Note: the PDK is modified. The flow below ran on ASAP7 with modified .lib files, in which the cells' delays, pin capacitances and power were randomly rescaled. The results are therefore not those of the original ASAP7. The other PDK files (.lef, .gds, wire RC) are unchanged.

<file path="config.mk">
export PLATFORM = asap7
export DESIGN_NAME = muldiv_sequencer_flat
export DESIGN_NICKNAME = d
export VERILOG_FILES = /design/src/rtl/muldiv_sequencer_pkg.sv /design/src/rtl/muldiv_sequencer_if.sv /design/src/rtl/muldiv_sequencer.sv /design/src/flat_wrapper.sv
export SDC_FILE = /design/constraint.sdc
export NUM_CORES = 1
export LEC_CHECK = 0
export ABC_AREA = 0
export BUFFER_PORTS_ARGS = -buffer_cell BUFx2_ASAP7_75t_R
export CELL_PAD_IN_SITES_DETAIL_PLACEMENT = 1
export CELL_PAD_IN_SITES_GLOBAL_PLACEMENT = 1
export CORE_MARGIN = 1.5
export CORE_UTILIZATION = 53
export CORNER = TC
export CTS_CLUSTER_SIZE = 28
export DETAILED_ROUTE_END_ITERATION = 10
export GPL_TIMING_DRIVEN = 0
export PLACE_DENSITY = 0.92
export SETUP_SLACK_MARGIN = 30.0
export SLEW_MARGIN = 10
export SYNTH_ARGS = -nofsm -noshare
export SYNTH_HDL_FRONTEND = slang
export SYNTH_SLANG_ARGS = --single-unit
export TC_NLDM_LIB_FILES = /design/modified/asap7sc7p5t_AO_RVT_TT_nldm_211120.lib /design/modified/asap7sc7p5t_INVBUF_RVT_TT_nldm_220122.lib /design/modified/asap7sc7p5t_OA_RVT_TT_nldm_211120.lib /design/modified/asap7sc7p5t_SIMPLE_RVT_TT_nldm_211120.lib /design/modified/asap7sc7p5t_SEQ_RVT_TT_nldm_220123.lib
</file>
<file path="constraint.sdc">
# times in ps, capacitances in fF
create_clock -name clk -period 980 [get_ports clk]
set_clock_uncertainty 5 [all_clocks]
set_input_delay 49 -clock clk [delete_from_list [all_inputs] [get_ports clk]]
set_output_delay 49 -clock clk [all_outputs]
set_load 10 [all_outputs]
</file>
<file path="src/rtl/muldiv_sequencer_pkg.sv">
// Shared encodings and sizing constants for the iterative multiply/divide sequencer.
package muldiv_sequencer_pkg;

    localparam int MD_WIDTH = 32;
    localparam int MD_ITER  = 32;
    localparam int MD_CNT_W = 6;

    typedef enum logic [1:0] {
        ST_IDLE = 2'd0,
        ST_RUN  = 2'd1,
        ST_DONE = 2'd2,
        ST_DZ   = 2'd3
    } state_e;

    typedef enum logic {
        OP_MUL = 1'b0,
        OP_DIV = 1'b1
    } op_e;

endpackage

</file>
<file path="src/rtl/muldiv_sequencer_if.sv">
// Start/operand/result bundle between the control FSM and the multiply/divide sequencer.
interface muldiv_sequencer_if #(
    parameter int WIDTH = 32
);
    logic             multStart;
    logic             divStart;
    logic [WIDTH-1:0] opA;
    logic [WIDTH-1:0] opB;
    logic             busy;
    logic             done;
    logic             div0;
    logic [WIDTH-1:0] hi;
    logic [WIDTH-1:0] lo;

    modport master (
        output multStart, divStart, opA, opB,
        input  busy, done, div0, hi, lo
    );

    modport slave (
        input  multStart, divStart, opA, opB,
        output busy, done, div0, hi, lo
    );
endinterface

</file>
<file path="src/rtl/muldiv_sequencer.sv">
// Iterative signed multiply (shift-add) / divide (restoring) engine owning HI/LO.
// Operands are held as unsigned magnitudes; signs are reapplied on the final iteration.
module muldiv_sequencer
    import muldiv_sequencer_pkg::*;
#(
    parameter int WIDTH = MD_WIDTH,
    parameter int CNT_W = MD_CNT_W
) (
    input  logic              clk,
    input  logic              reset,
    muldiv_sequencer_if.slave bus
);

    state_e               state_q, state_d;
    op_e                  op_q, op_d;
    logic [CNT_W-1:0]     cnt_q, cnt_d;
    logic [2*WIDTH-1:0]   acc_q, acc_d;
    logic [WIDTH-1:0]     b_q, b_d;
    logic                 qsign_q, qsign_d;
    logic                 rsign_q, rsign_d;
    logic [WIDTH-1:0]     hi_q, hi_d;
    logic [WIDTH-1:0]     lo_q, lo_d;

    logic                 sign_a, sign_b;
    logic [WIDTH-1:0]     mag_a, mag_b;
    logic [WIDTH:0]       mul_sum;
    logic [2*WIDTH-1:0]   mul_next;
    logic [WIDTH:0]       rem_sh;
    logic [WIDTH:0]       trial;
    logic [2*WIDTH-1:0]   div_next;
    logic [2*WIDTH-1:0]   step;
    logic [2*WIDTH-1:0]   prod_signed;

    assign sign_a = bus.opA[WIDTH-1];
    assign sign_b = bus.opB[WIDTH-1];
    assign mag_a  = sign_a ? -bus.opA : bus.opA;
    assign mag_b  = sign_b ? -bus.opB : bus.opB;

    // Shift-add: conditional add into the top half, carry re-enters at the MSB.
    assign mul_sum  = {1'b0, acc_q[2*WIDTH-1:WIDTH]} + {1'b0, b_q};
    assign mul_next = acc_q[0] ? {mul_sum, acc_q[WIDTH-1:1]}
                               : {1'b0, acc_q[2*WIDTH-1:1]};

    // Restoring step keeps the bit shifted out of the remainder so divisors
    // above 2^(WIDTH-1) still compare correctly.
    assign rem_sh   = acc_q[2*WIDTH-1:WIDTH-1];
    assign trial    = rem_sh - {1'b0, b_q};
    assign div_next = trial[WIDTH] ? {rem_sh[WIDTH-1:0], acc_q[WIDTH-2:0], 1'b0}
                                   : {trial[WIDTH-1:0],  acc_q[WIDTH-2:0], 1'b1};

    assign step        = (op_q == OP_MUL) ? mul_next : div_next;
    assign prod_signed = qsign_q ? -step : step;

    always_comb begin
        state_d = state_q;
        op_d    = op_q;
        cnt_d   = cnt_q;
        acc_d   = acc_q;
        b_d     = b_q;
        qsign_d = qsign_q;
        rsign_d = rsign_q;
        hi_d    = hi_q;
        lo_d    = lo_q;

        unique case (state_q)
            ST_IDLE: begin
                if (bus.multStart) begin
                    op_d    = OP_MUL;
                    acc_d   = {{WIDTH{1'b0}}, mag_a};
                    b_d     = mag_b;
                    qsign_d = sign_a ^ sign_b;
                    rsign_d = sign_a;
                    cnt_d   = '0;
                    state_d = ST_RUN;
                end else if (bus.divStart) begin
                    if (bus.opB == '0) begin
                        state_d = ST_DZ;
                    end else begin
                        op_d    = OP_DIV;
                        acc_d   = {{WIDTH{1'b0}}, mag_a};
                        b_d     = mag_b;
                        qsign_d = sign_a ^ sign_b;
                        rsign_d = sign_a;
                        cnt_d   = '0;
                        state_d = ST_RUN;
                    end
                end
            end
            ST_RUN: begin
                acc_d = step;
                cnt_d = cnt_q + CNT_W'(1);
                if (cnt_q == CNT_W'(WIDTH - 1)) begin
                    cnt_d   = '0;
                    state_d = ST_DONE;
                    if (op_q == OP_MUL) begin
                        {hi_d, lo_d} = prod_signed;
                    end else begin
                        lo_d = qsign_q ? -step[WIDTH-1:0] : step[WIDTH-1:0];
                        hi_d = rsign_q ? -step[2*WIDTH-1:WIDTH] : step[2*WIDTH-1:WIDTH];
                    end
                end
            end
            ST_DONE: state_d = ST_IDLE;
            ST_DZ:   state_d = ST_IDLE;
            default: state_d = ST_IDLE;
        endcase
    end

    always_ff @(posedge clk) begin
        if (reset) begin
            state_q <= ST_IDLE;
            op_q    <= OP_MUL;
            cnt_q   <= '0;
            acc_q   <= '0;
            b_q     <= '0;
            qsign_q <= 1'b0;
            rsign_q <= 1'b0;
            hi_q    <= '0;
            lo_q    <= '0;
        end else begin
            state_q <= state_d;
            op_q    <= op_d;
            cnt_q   <= cnt_d;
            acc_q   <= acc_d;
            b_q     <= b_d;
            qsign_q <= qsign_d;
            rsign_q <= rsign_d;
            hi_q    <= hi_d;
            lo_q    <= lo_d;
        end
    end

    assign bus.busy = (state_q != ST_IDLE);
    assign bus.done = (state_q == ST_DONE);
    assign bus.div0 = (state_q == ST_DZ);
    assign bus.hi   = hi_q;
    assign bus.lo   = lo_q;

endmodule

</file>
<file path="src/flat_wrapper.sv">
// flat-port wrapper written by rule: the top's interface ports become plain ports
module muldiv_sequencer_flat import muldiv_sequencer_pkg::*;
#(
    parameter int WIDTH = MD_WIDTH,
    parameter int CNT_W = MD_CNT_W
)
  (clk, reset, bus_multStart, bus_divStart, bus_opA, bus_opB, bus_busy, bus_done, bus_div0, bus_hi, bus_lo);
  muldiv_sequencer_if #(.WIDTH(WIDTH)) bus_i ();
  input  logic clk;
  input  logic reset;
  input wire logic [$bits(bus_i.multStart)-1:0] bus_multStart;
  input wire logic [$bits(bus_i.divStart)-1:0] bus_divStart;
  input wire logic [$bits(bus_i.opA)-1:0] bus_opA;
  input wire logic [$bits(bus_i.opB)-1:0] bus_opB;
  output wire logic [$bits(bus_i.busy)-1:0] bus_busy;
  output wire logic [$bits(bus_i.done)-1:0] bus_done;
  output wire logic [$bits(bus_i.div0)-1:0] bus_div0;
  output wire logic [$bits(bus_i.hi)-1:0] bus_hi;
  output wire logic [$bits(bus_i.lo)-1:0] bus_lo;
  assign bus_i.multStart = bus_multStart;
  assign bus_i.divStart = bus_divStart;
  assign bus_i.opA = bus_opA;
  assign bus_i.opB = bus_opB;
  assign bus_busy = bus_i.busy;
  assign bus_done = bus_i.done;
  assign bus_div0 = bus_i.div0;
  assign bus_hi = bus_i.hi;
  assign bus_lo = bus_i.lo;
  muldiv_sequencer #(.WIDTH(WIDTH), .CNT_W(CNT_W)) u_core (.clk(clk), .reset(reset), .bus(bus_i));
endmodule
</file>
<file path="asap7_excerpts/config.mk">
# Some lines of asap7/config.mk
# The design's config.mk overrides what is set with ?=.
export DONT_USE_CELLS          = *x1p*_ASAP7* *xp*_ASAP7*
export DONT_USE_CELLS          += SDF* ICG*
export PLACE_DENSITY ?= 0.60
export MIN_ROUTING_LAYER       ?= M2
export MIN_CLK_ROUTING_LAYER   ?= M4
export MAX_ROUTING_LAYER       ?= M7
</file>
<file path="asap7_excerpts/tech.lef">
# Some lines of asap7/lef/asap7_tech_1x_201209.lef
LAYER M1
  TYPE ROUTING ;
  DIRECTION VERTICAL ;
  PITCH 0.036 ;
  WIDTH 0.018 ;
END M1
LAYER M2
  TYPE ROUTING ;
  DIRECTION HORIZONTAL ;
  WIDTH 0.018 ;
  PITCH 0.045 0.036 ;
END M2
LAYER M3
  TYPE ROUTING ;
  DIRECTION VERTICAL ;
  PITCH 0.036 ;
  WIDTH 0.018 ;
END M3
LAYER M4
  TYPE ROUTING ;
  DIRECTION HORIZONTAL ;
  PITCH 0.048 ;
  WIDTH 0.024 ;
END M4
LAYER M5
  TYPE ROUTING ;
  DIRECTION VERTICAL ;
  PITCH 0.048 ;
  WIDTH 0.024 ;
END M5
LAYER M6
  TYPE ROUTING ;
  DIRECTION HORIZONTAL ;
  PITCH 0.064 ;
  WIDTH 0.032 ;
END M6
LAYER M7
  TYPE ROUTING ;
  DIRECTION VERTICAL ;
  PITCH 0.064 ;
  WIDTH 0.032 ;
  TYPE ROUTING ;
  DIRECTION VERTICAL ;
END M7
# Some lines of asap7/lef/asap7sc7p5t_28_R_1x_220121a.lef
SITE asap7sc7p5t
  CLASS CORE ;
  SIZE 0.054 BY 0.270 ;
END asap7sc7p5t
</file>
<file path="asap7_excerpts/setRC.tcl">
# Some lines of asap7/setRC.tcl
# kohm/um and fF/um, for estimates until the routed wires are extracted.
set_layer_rc -layer M2 -resistance 4.62311E-02 -capacitance 1.84542E-01
set_layer_rc -layer M3 -resistance 3.63251E-02 -capacitance 1.53955E-01
set_layer_rc -layer M4 -resistance 2.03083E-02 -capacitance 1.89434E-01
set_layer_rc -layer M5 -resistance 1.93005E-02 -capacitance 1.71593E-01
set_layer_rc -layer M6 -resistance 1.18619E-02 -capacitance 1.76146E-01
set_layer_rc -layer M7 -resistance 1.25311E-02 -capacitance 1.47030E-01
set_wire_rc -signal -resistance 3.23151E-02 -capacitance 1.73323E-01
set_wire_rc -clock -resistance 5.13971E-02 -capacitance 1.44549E-01
</file>
<file path="asap7_excerpts/modified/cells.lib">
/* Modified .lib (not the original ASAP7 values) */
/* Excerpt of the modified library that the flow read. It holds, for a selection of cell families,
   the type with the most total area after synthesis. It also covers part of the worst setup path
   after layout. Delay tables are given for some arcs of that path, cut to the rows and columns near
   its slews and loads. Where several tables fit an arc's edges, the slowest sets its delay; tables
   that set no delay on this path are left out. The other tables are samples, cut to their first
   index points. All files have the units and conditions of the first. Other cells, attributes and
   tables are omitted. */
/* /design/modified/asap7sc7p5t_AO_RVT_TT_nldm_211120.lib (modified) */
library (asap7sc7p5t_AO_RVT_TT_nldm_211120) {
  delay_model : table_lookup;
  capacitive_load_unit (1,ff);
  leakage_power_unit : "1pW";
  time_unit : "1ps";
  voltage_unit : "1V";
  nom_voltage : 0.7;
  lu_table_template (delay_template_7x7_x1) {
    variable_1 : input_net_transition;
    variable_2 : total_output_net_capacitance;
  }
  cell (AO21x1_ASAP7_75t_R) {
    area : 0.08748;
    leakage_power () {
      value : 263.293;
    }
    pin (Y) {
      direction : output;
      function : "(A1 * A2) + (B)";
    }
    pin (A1) {
      direction : input;
      capacitance : 0.689471;
    }
    pin (A2) {
      direction : input;
      capacitance : 0.706825;
    }
    pin (B) {
      direction : input;
      capacitance : 0.707714;
    }
  }
  cell (AO221x1_ASAP7_75t_R) {
    area : 0.1458;
    pin (Y) {
      direction : output;
      function : "(A1 * A2) + (B1 * B2) + (C)";
      timing () {
        related_pin : "C";
        timing_sense : positive_unate;
        timing_type : combinational;
        when : "(A1 * !A2 * B1 * !B2)";
        cell_fall (delay_template_7x7_x1) {
          index_1 ("10, 20");
          index_2 ("0.72, 1.44");
          values ( \
            "26.5997, 29.7307", \
            "28.7375, 31.8828" \
          );
        }
      }
    }
    pin (A1) {
      direction : input;
      capacitance : 0.585168;
    }
    pin (A2) {
      direction : input;
      capacitance : 0.542631;
    }
    pin (B1) {
      direction : input;
      capacitance : 0.642117;
    }
    pin (B2) {
      direction : input;
      capacitance : 0.601343;
    }
    pin (C) {
      direction : input;
      capacitance : 0.597256;
    }
  }
}
/* /design/modified/asap7sc7p5t_INVBUF_RVT_TT_nldm_220122.lib (modified) */
library (asap7sc7p5t_INVBUF_RVT_TT_nldm_211120) {
  lu_table_template (delay_template_7x7_x1) {
    variable_1 : input_net_transition;
    variable_2 : total_output_net_capacitance;
  }
  cell (BUFx2_ASAP7_75t_R) {
    area : 0.0729;
    leakage_power () {
      value : 286.495;
    }
    pin (Y) {
      direction : output;
      function : "A";
    }
    pin (A) {
      direction : input;
      capacitance : 0.774705;
    }
  }
  cell (BUFx3_ASAP7_75t_R) {
    area : 0.08748;
    pin (Y) {
      direction : output;
      function : "A";
      timing () {
        related_pin : "A";
        timing_sense : positive_unate;
        timing_type : combinational;
        cell_rise (delay_template_7x7_x1) {
          index_1 ("5, 10, 20, 40");
          index_2 ("5.76, 11.52, 23.04");
          values ( \
            "21.525, 29.2434, 44.3084", \
            "23.2474, 30.9745, 46.0287", \
            "26.4218, 34.066, 49.1257", \
            "31.6829, 39.4234, 54.4671" \
          );
        }
      }
    }
    pin (A) {
      direction : input;
      capacitance : 0.912905;
    }
  }
  cell (INVx1_ASAP7_75t_R) {
    area : 0.04374;
    leakage_power () {
      value : 112.549;
    }
    pin (Y) {
      direction : output;
      function : "!A";
      timing () {
        related_pin : "A";
        timing_sense : negative_unate;
        timing_type : combinational;
        cell_rise (delay_template_7x7_x1) {
          index_1 ("40, 80");
          index_2 ("2.88, 5.76, 11.52");
          values ( \
            "25.4125, 35.9657, 56.2617", \
            "34.8666, 48.8876, 70.1579" \
          );
        }
      }
    }
    pin (A) {
      direction : input;
      capacitance : 0.712917;
    }
  }
}
/* /design/modified/asap7sc7p5t_OA_RVT_TT_nldm_211120.lib (modified) */
library (asap7sc7p5t_OA_RVT_TT_nldm_211120) {
  lu_table_template (delay_template_7x7_x1) {
    variable_1 : input_net_transition;
    variable_2 : total_output_net_capacitance;
  }
  cell (OA211x2_ASAP7_75t_R) {
    area : 0.11664;
    leakage_power () {
      value : 182.213;
    }
    pin (Y) {
      direction : output;
      function : "(A1 * B * C) + (A2 * B * C)";
      timing () {
        related_pin : "A2";
        timing_sense : positive_unate;
        timing_type : combinational;
        cell_fall (delay_template_7x7_x1) {
          index_1 ("10, 20");
          index_2 ("1.44, 2.88, 5.76");
          values ( \
            "41.7665, 46.7939, 54.8522", \
            "45.4577, 50.4796, 58.5481" \
          );
        }
      }
    }
    pin (A1) {
      direction : input;
      capacitance : 0.517378;
    }
    pin (A2) {
      direction : input;
      capacitance : 0.547922;
    }
    pin (B) {
      direction : input;
      capacitance : 0.417441;
    }
    pin (C) {
      direction : input;
      capacitance : 0.428721;
    }
  }
}
/* /design/modified/asap7sc7p5t_SIMPLE_RVT_TT_nldm_211120.lib (modified) */
library (asap7sc7p5t_SIMPLE_RVT_TT_nldm_211120) {
  lu_table_template (delay_template_7x7_x1) {
    variable_1 : input_net_transition;
    variable_2 : total_output_net_capacitance;
  }
  power_lut_template (power_template_7x7_x1) {
    variable_1 : input_transition_time;
    variable_2 : total_output_net_capacitance;
  }
  cell (AND2x2_ASAP7_75t_R) {
    area : 0.08748;
    leakage_power () {
      value : 319.044;
    }
    pin (Y) {
      direction : output;
      function : "(A * B)";
      timing () {
        related_pin : "B";
        timing_sense : positive_unate;
        timing_type : combinational;
        cell_rise (delay_template_7x7_x1) {
          index_1 ("40, 80");
          index_2 ("2.88, 5.76");
          values ( \
            "31.8663, 38.037", \
            "38.4426, 44.6604" \
          );
        }
      }
      internal_power () {
        related_pin : "B";
        rise_power (power_template_7x7_x1) {
          index_1 ("5, 10");
          index_2 ("1.44, 2.88, 5.76");
          values ( \
            "0.190856, 0.199496, 0.208344", \
            "0.187169, 0.195715, 0.204765" \
          );
        }
      }
    }
    pin (A) {
      direction : input;
      capacitance : 0.676656;
    }
    pin (B) {
      direction : input;
      capacitance : 0.736851;
    }
  }
  cell (FAx1_ASAP7_75t_R) {
    area : 0.20412;
    pin (CON) {
      direction : output;
      function : "(!A * !B) + (!A * !CI) + (!B * !CI)";
      timing () {
        related_pin : "CI";
        timing_sense : negative_unate;
        timing_type : combinational;
        when : "(A * !B)";
        cell_fall (delay_template_7x7_x1) {
          index_1 ("10, 20, 40");
          index_2 ("1.44, 2.88");
          values ( \
            "23.078, 32.7337", \
            "26.679, 36.4436", \
            "34.1307, 43.8884" \
          );
        }
      }
    }
    pin (SN) {
      direction : output;
      function : "(A * B * !CI) + (A * !B * CI) + (!A * B * CI) + (!A * !B * !CI)";
    }
    pin (A) {
      direction : input;
      capacitance : 1.93658;
    }
    pin (B) {
      direction : input;
      capacitance : 2.11651;
    }
    pin (CI) {
      direction : input;
      capacitance : 1.58413;
    }
  }
  cell (MAJx2_ASAP7_75t_R) {
    area : 0.13122;
    leakage_power () {
      value : 434.577;
    }
    pin (Y) {
      direction : output;
      function : "(A * B) + (A * C) + (B * C)";
    }
    pin (A) {
      direction : input;
      capacitance : 0.633475;
    }
    pin (B) {
      direction : input;
      capacitance : 1.19537;
    }
    pin (C) {
      direction : input;
      capacitance : 1.01655;
    }
  }
  cell (NAND2x1_ASAP7_75t_R) {
    area : 0.08748;
    leakage_power () {
      value : 117.694;
    }
    pin (Y) {
      direction : output;
      function : "(!A) + (!B)";
      timing () {
        related_pin : "A";
        timing_sense : negative_unate;
        timing_type : combinational;
        cell_rise (delay_template_7x7_x1) {
          index_1 ("10, 20, 40");
          index_2 ("2.88, 5.76, 11.52, 23.04");
          values ( \
            "17.9879, 27.8522, 47.4852, 86.5332", \
            "21.1458, 31.0095, 50.6401, 89.6584", \
            "27.6449, 37.6006, 57.0151, 96.2727" \
          );
        }
      }
    }
    pin (A) {
      direction : input;
      capacitance : 1.41596;
    }
    pin (B) {
      direction : input;
      capacitance : 1.41617;
    }
  }
  cell (NOR2x1_ASAP7_75t_R) {
    area : 0.08748;
    leakage_power () {
      value : 131.3;
    }
    pin (Y) {
      direction : output;
      function : "(!A * !B)";
    }
    pin (A) {
      direction : input;
      capacitance : 1.472;
    }
    pin (B) {
      direction : input;
      capacitance : 1.49525;
    }
  }
  cell (NOR3x1_ASAP7_75t_R) {
    area : 0.16038;
    pin (Y) {
      direction : output;
      function : "(!A * !B * !C)";
      timing () {
        related_pin : "A";
        timing_sense : negative_unate;
        timing_type : combinational;
        cell_fall (delay_template_7x7_x1) {
          index_1 ("40, 80");
          index_2 ("1.44, 2.88, 5.76");
          values ( \
            "21.6739, 28.3381, 38.6887", \
            "28.8293, 37.7259, 51.6026" \
          );
        }
      }
    }
    pin (A) {
      direction : input;
      capacitance : 1.93428;
    }
    pin (B) {
      direction : input;
      capacitance : 1.87897;
    }
    pin (C) {
      direction : input;
      capacitance : 1.81574;
    }
  }
  cell (OR2x2_ASAP7_75t_R) {
    area : 0.08748;
    pin (Y) {
      direction : output;
      function : "(A) + (B)";
      timing () {
        related_pin : "A";
        timing_sense : positive_unate;
        timing_type : combinational;
        cell_fall (delay_template_7x7_x1) {
          index_1 ("20, 40");
          index_2 ("2.88, 5.76, 11.52");
          values ( \
            "25.7838, 30.5604, 39.0051", \
            "29.712, 34.5411, 42.9303" \
          );
        }
      }
    }
    pin (A) {
      direction : input;
      capacitance : 0.684068;
    }
    pin (B) {
      direction : input;
      capacitance : 0.703031;
    }
  }
  cell (OR3x1_ASAP7_75t_R) {
    area : 0.08748;
    leakage_power () {
      value : 153.119;
    }
    pin (Y) {
      direction : output;
      function : "(A) + (B) + (C)";
    }
    pin (A) {
      direction : input;
      capacitance : 0.798537;
    }
    pin (B) {
      direction : input;
      capacitance : 0.746634;
    }
    pin (C) {
      direction : input;
      capacitance : 0.74702;
    }
  }
  cell (XNOR2x2_ASAP7_75t_R) {
    area : 0.16038;
    leakage_power () {
      value : 383.19;
    }
    pin (Y) {
      direction : output;
      function : "(A * B) + (!A * !B)";
      timing () {
        related_pin : "B";
        timing_sense : negative_unate;
        timing_type : combinational;
        when : "!A";
        cell_fall (delay_template_7x7_x1) {
          index_1 ("20, 40");
          index_2 ("5.76, 11.52, 23.04");
          values ( \
            "47.3435, 57.5266, 76.5101", \
            "51.2183, 61.4021, 80.3776" \
          );
        }
      }
      internal_power () {
        related_pin : "B";
        when : "!A";
        rise_power (power_template_7x7_x1) {
          index_1 ("5, 10");
          index_2 ("1.44, 2.88, 5.76");
          values ( \
            "0.631701, 0.641812, 0.651748", \
            "0.626594, 0.636286, 0.645858" \
          );
        }
      }
    }
    pin (A) {
      direction : input;
      capacitance : 1.00183;
    }
    pin (B) {
      direction : input;
      capacitance : 0.968558;
    }
  }
}
/* /design/modified/asap7sc7p5t_SEQ_RVT_TT_nldm_220123.lib (modified) */
library (asap7sc7p5t_SEQ_RVT_TT_nldm_220123) {
  lu_table_template (delay_template_7x7) {
    variable_1 : input_net_transition;
    variable_2 : total_output_net_capacitance;
  }
  power_lut_template (passive_power_template_7x1) {
    variable_1 : input_transition_time;
  }
  cell (DFFHQNx1_ASAP7_75t_R) {
    area : 0.2916;
    leakage_power () {
      value : 257.305;
    }
    pin (QN) {
      direction : output;
      function : "IQN";
      timing () {
        related_pin : "CLK";
        timing_sense : non_unate;
        timing_type : rising_edge;
        cell_fall (delay_template_7x7) {
          index_1 ("10, 20, 40");
          index_2 ("5.76, 11.52");
          values ( \
            "56.2945, 72.177", \
            "58.8158, 74.7037", \
            "63.1508, 79.0505" \
          );
        }
      }
    }
    pin (CLK) {
      direction : input;
      capacitance : 0.531704;
      internal_power () {
        when : "(!D * !QN)";
        fall_power (passive_power_template_7x1) {
          index_1 ("5, 10");
          values ( \
            "0.682866, 0.678782" \
          );
        }
      }
    }
    pin (D) {
      direction : input;
      capacitance : 0.625881;
    }
    ff (IQN,IQNN) {
      clocked_on : "CLK";
      next_state : "!D";
    }
  }
}
</file>
The following results are with the modified .lib, not the original.
**Use of the excerpt's cells after synthesis**

Cells by type:

| cell type | number | area of all instances (um^2) |
|---|---|---|
| DFFHQNx1 | 171 | 49.864 |
| XNOR2x2 | 136 | 21.812 |
| AND2x2 | 214 | 18.721 |
| OA211x2 | 155 | 18.079 |
| NAND2x1 | 177 | 15.484 |
| AO21x1 | 172 | 15.047 |
| BUFx2 | 167 | 12.174 |
| OR3x1 | 108 | 9.448 |
| OR2x2 | 84 | 7.348 |
| INVx1 | 151 | 6.605 |
| NOR2x1 | 53 | 4.636 |
| NOR3x1 | 22 | 3.528 |
| MAJx2 | 22 | 2.887 |
| AO221x1 | 15 | 2.187 |
| BUFx3 | 11 | 0.962 |
| FAx1 | 2 | 0.408 |
| types not in the excerpt (28) | 704 | 88.967 |
| total | 2364 | 278.157 |

**Cell delays on the worst setup path of the routed design**

Extracted parasitics: loads include the wires, and delays are computed at the effective capacitance, not at the whole load.

- Kind: register -> register
- Clock arrival at the launching flip-flop: 96.6 ps

Arc by arc:

| cell type | pins | transitions | wire delay to the input (ps) | input transition (ps) | fanout | load (fF) | cell delay (ps) |
|---|---|---|---|---|---|---|---|
| DFFHQNx1 | CLK to QN | rise to fall | 0.0 | 16.8 | 6 | 7.14 | 61.2 |
| INVx1 | A to Y | fall to rise | 1.0 | 50.1 | 6 | 6.74 | 42.5 |
| AND2x2 | B to Y | rise to rise | 0.2 | 61.9 | 2 | 3.69 | 37.1 |
| FAx1 | CI to CON | rise to fall | 0.2 | 22.2 | 2 | 2.54 | 34.9 |
| MAJx2 | C to Y | fall to fall | 0.2 | 56.4 | 3 | 2.11 | 47.9 |
| OA211x2 | A2 to Y | fall to fall | 0.3 | 17.8 | 4 | 4.61 | 53.9 |
| OR2x2 | A to Y | fall to fall | 1.2 | 35.4 | 4 | 3.86 | 30.3 |
| AOI21x1 | A1 to Y | fall to rise | 0.3 | 17.1 | 4 | 4.19 | 22.9 |
| OA21x2 | A1 to Y | rise to rise | 0.6 | 39.3 | 1 | 1.00 | 38.2 |
| BUFx3 | A to Y | rise to rise | 0.1 | 14.2 | 9 | 9.56 | 28.4 |
| XNOR2x2 | B to Y | rise to fall | 1.7 | 34.1 | 5 | 7.83 | 52.9 |
| BUFx6f | A to Y | fall to fall | 1.9 | 35.6 | 10 | 14.08 | 30.7 |
| BUFx4f | A to Y | fall to fall | 4.5 | 26.8 | 10 | 15.44 | 35.1 |
| OR3x1 | B to Y | fall to fall | 1.0 | 32.4 | 2 | 2.20 | 34.0 |
| NAND2x1 | A to Y | fall to rise | 0.1 | 19.7 | 5 | 7.83 | 37.3 |
| NOR3x1 | A to Y | rise to fall | 1.6 | 67.5 | 3 | 2.50 | 32.6 |
| AND2x2 | B to Y | fall to fall | 0.1 | 37.3 | 2 | 1.58 | 29.3 |
| OA211x2 | B to Y | fall to fall | 0.1 | 11.5 | 2 | 2.76 | 51.9 |
| OA21x2 | A2 to Y | fall to fall | 0.5 | 25.7 | 1 | 0.75 | 36.0 |
| AO221x1 | C to Y | fall to fall | 0.1 | 12.3 | 1 | 0.83 | 27.6 |

- Arrival: 876.8 ps
- Data required time: 1065.1 ps
- Setup slack: 188.3 ps

The following results are with the modified .lib, not the original.
==> metrics.log <==
[metrics] cts-stage hold buffer count: 3
[metrics] XOR/XNOR share of the synthesized area: 0.130
[metrics] sequential area share after synthesis: 0.179
[metrics] total leakage power: 474 nW
[metrics] all-layer global routing usage: 0.155
[metrics] leading cell type in the layout, fill and taps excluded: BUFx2_ASAP7_75t_R
[metrics] number of buffers on the longest clock path: 2
[metrics] fraction of layout instances using a drive strength above 1: 0.474
[metrics] final clock period utilization by the worst path: 0.808
[metrics] via density per instance: 9.15
[metrics] largest fanout on the critical path: 10
[metrics] detailed-routing iteration count for the pre-antenna-repair pass: 4
[metrics] Worst Setup End Kind: register
[metrics] top_reg_cell synth: DFFHQNx1_ASAP7_75t_R
[metrics] cell types occupying the most area after synthesis: DFFHQNx1_ASAP7_75t_R (18%), XNOR2x2_ASAP7_75t_R (7.8%), AND2x2_ASAP7_75t_R (6.7%)
[metrics] number of buffers created by CTS: 17
[metrics] iteration-0 DRC count of the detailed router: 743
[metrics] Clock Latency Late Sink: 101 ps
[metrics] post-synthesis share of cell area spent on full adders, half adders and majority gates: 0.0118
[metrics] DR vias: 24700
[metrics] distinct cell type count of the synthesized netlist: 44
[metrics] total detailed-routing wirelength: 8890 um
[metrics] Max Fclk: 1260 MHz
[metrics] cell taking the most area after synthesis: DFFHQNx1_ASAP7_75t_R
[metrics] power per unit of standard cell area: 3910 nW/um^2
[metrics] nature of the critical path startpoint: register
[metrics] average size of a mapped cell: 0.118 um^2
[metrics] HPWL after detailed placement: 7090 um
[metrics] combinational family with the most area after synthesis: compound AO/OA/AOI/OAI gates
[metrics] Final Slew Violations: 0
[metrics] # setup viols final: 0
[metrics] std cell rows: 84
[metrics] cell-internal power: 0.767 mW
[metrics] outcome: finished, final reports clean
[metrics] final layout net count: 2589
[metrics] Filler Cells Inserted: 3908
[metrics] first-pass GRT wire length: 13100 um
[metrics] via count of the first global-routing pass: 22600
[metrics] area enclosed by the die boundary: 671 um^2
[metrics] most used cells in the layout excluding fill and tap cells: BUFx2_ASAP7_75t_R (303), AND2x2_ASAP7_75t_R (214), NAND2x1_ASAP7_75t_R (177)
[metrics] Mapped Nets: 2434
[metrics] setup repair after global routing missed its margin: false
[metrics] count of mapped cells out of synthesis: 2364
[metrics] deepest level of the CTS H-tree: 4
[metrics] combinational cell fraction of total power: 0.469
[metrics] overall die width: 25.9 um
[metrics] peak ir drop on the vdd network: 1.99 mV
[metrics] Min Clock Period, post-route: 792 ps
[metrics] Simple-Gate Fraction of Synth Area: 0.301
[metrics] Detail Route Antenna Nets: 0
[metrics] area growth from synthesis to layout: 8.36%
[metrics] Warnings, synthesis: 1
[metrics] share of the synthesized area in compound gates (AO/OA/AOI/OAI): 0.306
[metrics] number of register bits inferred by synthesis: 171
[metrics] y dimension of the die: 25.9 um
[metrics] Worst Setup Path Type: reg2reg
[metrics] worst hold slack across all endpoints: 12.1 ps
[metrics] core footprint: 519 um^2
[metrics] Final Hold Violating Endpoints: 0
[metrics] share of total power consumed by net switching: 0.349
[metrics] number of maximum-capacitance violations: 0
[metrics] share of total power in sequential cells: 0.235
[metrics] setup_tns: 0 ps
[metrics] switching power: 0.411 mW
[metrics] Post-Synthesis Cell Area: 278 um^2
[metrics] Post-CTS Setup Inserts: 0
[metrics] Arrival @ worst endpoint: 877 ps
[metrics] starting utilization of the core area: 0.536
[metrics] count of inserted antenna diode cells: 0
[metrics] gp weighted congestion: 0.660
[metrics] CTS tree: built
[metrics] worst min-delay path category: in2reg
[metrics] fraction of synthesized cell area taken by the top area cell type: 0.179
[metrics] clock-pin slew on the worst setup and hold paths: 18 ps
[metrics] global route total overflow: 0
[metrics] share of total power in the clock network: 0.297
[metrics] post-cts resize count: 0
[metrics] root buffer cell: BUFx8_ASAP7_75t_R
[metrics] required time worst endpoint: 1065 ps
[metrics] sinks on the clock net: 171
[metrics] # port buffers: 133
[metrics] Slew HR: 0.602
[metrics] I/O pin count: 135
[metrics] Worst Max-Slew Pin Slew: 127 ps
[metrics] post-synthesis async set-or-reset flop share: 0
[metrics] pin count of the biggest net entering global routing: 19
[metrics] count of unresolved DRC violations after routing: 0
[metrics] average wire length per cell after detail routing: 3.29 um
[metrics] final design utilization: 0.580
-- cell usage after synthesis (42+ instances only) --
cell,count
AOI211x1_ASAP7_75t_R,51
OA211x2_ASAP7_75t_R,155
AO21x1_ASAP7_75t_R,172
OR2x2_ASAP7_75t_R,84
OR4x1_ASAP7_75t_R,44
AO32x1_ASAP7_75t_R,42
INVx1_ASAP7_75t_R,151
OR3x1_ASAP7_75t_R,108
AND2x2_ASAP7_75t_R,214
AND4x1_ASAP7_75t_R,62
XNOR2x2_ASAP7_75t_R,136
BUFx2_ASAP7_75t_R,167
AND3x1_ASAP7_75t_R,98
OAI21x1_ASAP7_75t_R,46
DFFHQNx1_ASAP7_75t_R,171
NAND2x1_ASAP7_75t_R,177
OA21x2_ASAP7_75t_R,105
NOR2x1_ASAP7_75t_R,53
XOR2x2_ASAP7_75t_R,90
-- kinds of logic (layout without fill, tap and decap cells) --
logic type,count (synthesis),in the layout
AOI/OAI and AO/OA,711,711
xor gates and xnor gates,226,226
adders and majority gates,24,24
buffers and inverters,332,500
DFF,171,171
and+or+nand+nor,900,900
-- cell type report --
| type | count | area, um^2 | area share |
|---|---|---|---|
| Buffer | 180 | 13.4 | 0.0445 |
| Clock buffer | 19 | 5.54 | 0.0184 |
| Clock inverter | 13 | 2.89 | 0.00958 |
| Inverter | 152 | 6.66 | 0.0221 |
| Multi-Input combinational cell | 1861 | 208 | 0.691 |
| Sequential cell | 171 | 49.9 | 0.165 |
| Tap cell | 168 | 4.90 | 0.0163 |
| Timing Repair Buffer | 136 | 9.91 | 0.0329 |
-- worst paths after layout --
kind / from / endpoint / slack (ps) / cells after the start
worst max-delay path: u_core.b_q[0]$_SDFFE_PP0P_ / u_core.bus.hi[24]$_SDFFE_PP0P_ / 188 / 19
worst min register to register: u_core.acc_q[23]$_SDFFE_PP0P_ / u_core.acc_q[23]$_SDFFE_PP0P_ / 45 / 1
worst max register to register: u_core.b_q[0]$_SDFFE_PP0P_ / u_core.bus.hi[24]$_SDFFE_PP0P_ / 188 / 19
worst min-delay path: bus_opB[27] / u_core.b_q[27]$_SDFFE_PP0P_ / 12 / 5
-- flip-flops by register name (all words and copies together), names as in the netlist --
register and flops:
u_core.cnt_q 6, u_core.b_q 32, u_core.bus.hi 32, u_core.bus.lo 32
u_core.acc_q 64, u_core.state_q 2, u_core.qsign_q 1, u_core.op_q 1
u_core.rsign_q 1
-- worst max-delay path, stage by stage, from the launching register on --
cell	delay [ps]
DFFHQNx1_ASAP7_75t_R	61
INVx1_ASAP7_75t_R	42
AND2x2_ASAP7_75t_R	37
FAx1_ASAP7_75t_R	35
MAJx2_ASAP7_75t_R	48
OA211x2_ASAP7_75t_R	54
OR2x2_ASAP7_75t_R	30
AOI21x1_ASAP7_75t_R	23
OA21x2_ASAP7_75t_R	38
BUFx3_ASAP7_75t_R	28
XNOR2x2_ASAP7_75t_R	53
BUFx6f_ASAP7_75t_R	31
BUFx4f_ASAP7_75t_R	35
OR3x1_ASAP7_75t_R	34
NAND2x1_ASAP7_75t_R	37
NOR3x1_ASAP7_75t_R	33
AND2x2_ASAP7_75t_R	29
OA211x2_ASAP7_75t_R	52
OA21x2_ASAP7_75t_R	36
AO221x1_ASAP7_75t_R	28
-- power groups by stage --
stage / registers [mW] / logic, mW / clock network, mW
floorplan: 0.283 / 0.475 / 0
CTS: 0.277 / 0.544 / 0.348
finish: 0.276 / 0.552 / 0.349
detailed placement: 0.285 / 0.542 / 0
global placement: 0.285 / 0.535 / 0
global route: 0.277 / 0.563 / 0.355
-- per-layer routing --
metal | vias up | wire [um] | global-route usage
M1 | 8767 | - | -
M2 | 13700 | 2920 | 0.328
M3 | 1892 | 4430 | 0.329
M4 | 305 | 1150 | 0.0484
M5 | 16 | 365 | 0.0451
M6 | 8 | 15 | 0.000829
M7 | - | 9 | 0.000833
-- per-stage QoR --
step / instances / setup slack (ps) / area [um^2] / power [mW]
CTS: 2700 / 207 / 301 / 1.17
floorplan: 2364 / 290 / 278 / 0.757
detailed placement: 2665 / 212 / 293 / 0.826
global placement: 2665 / 213 / 293 / 0.820
finish: 2700 / 188 / 301 / 1.18
global route: 2700 / 179 / 301 / 1.19
Note: power is estimated with default switching activity, not from simulation.
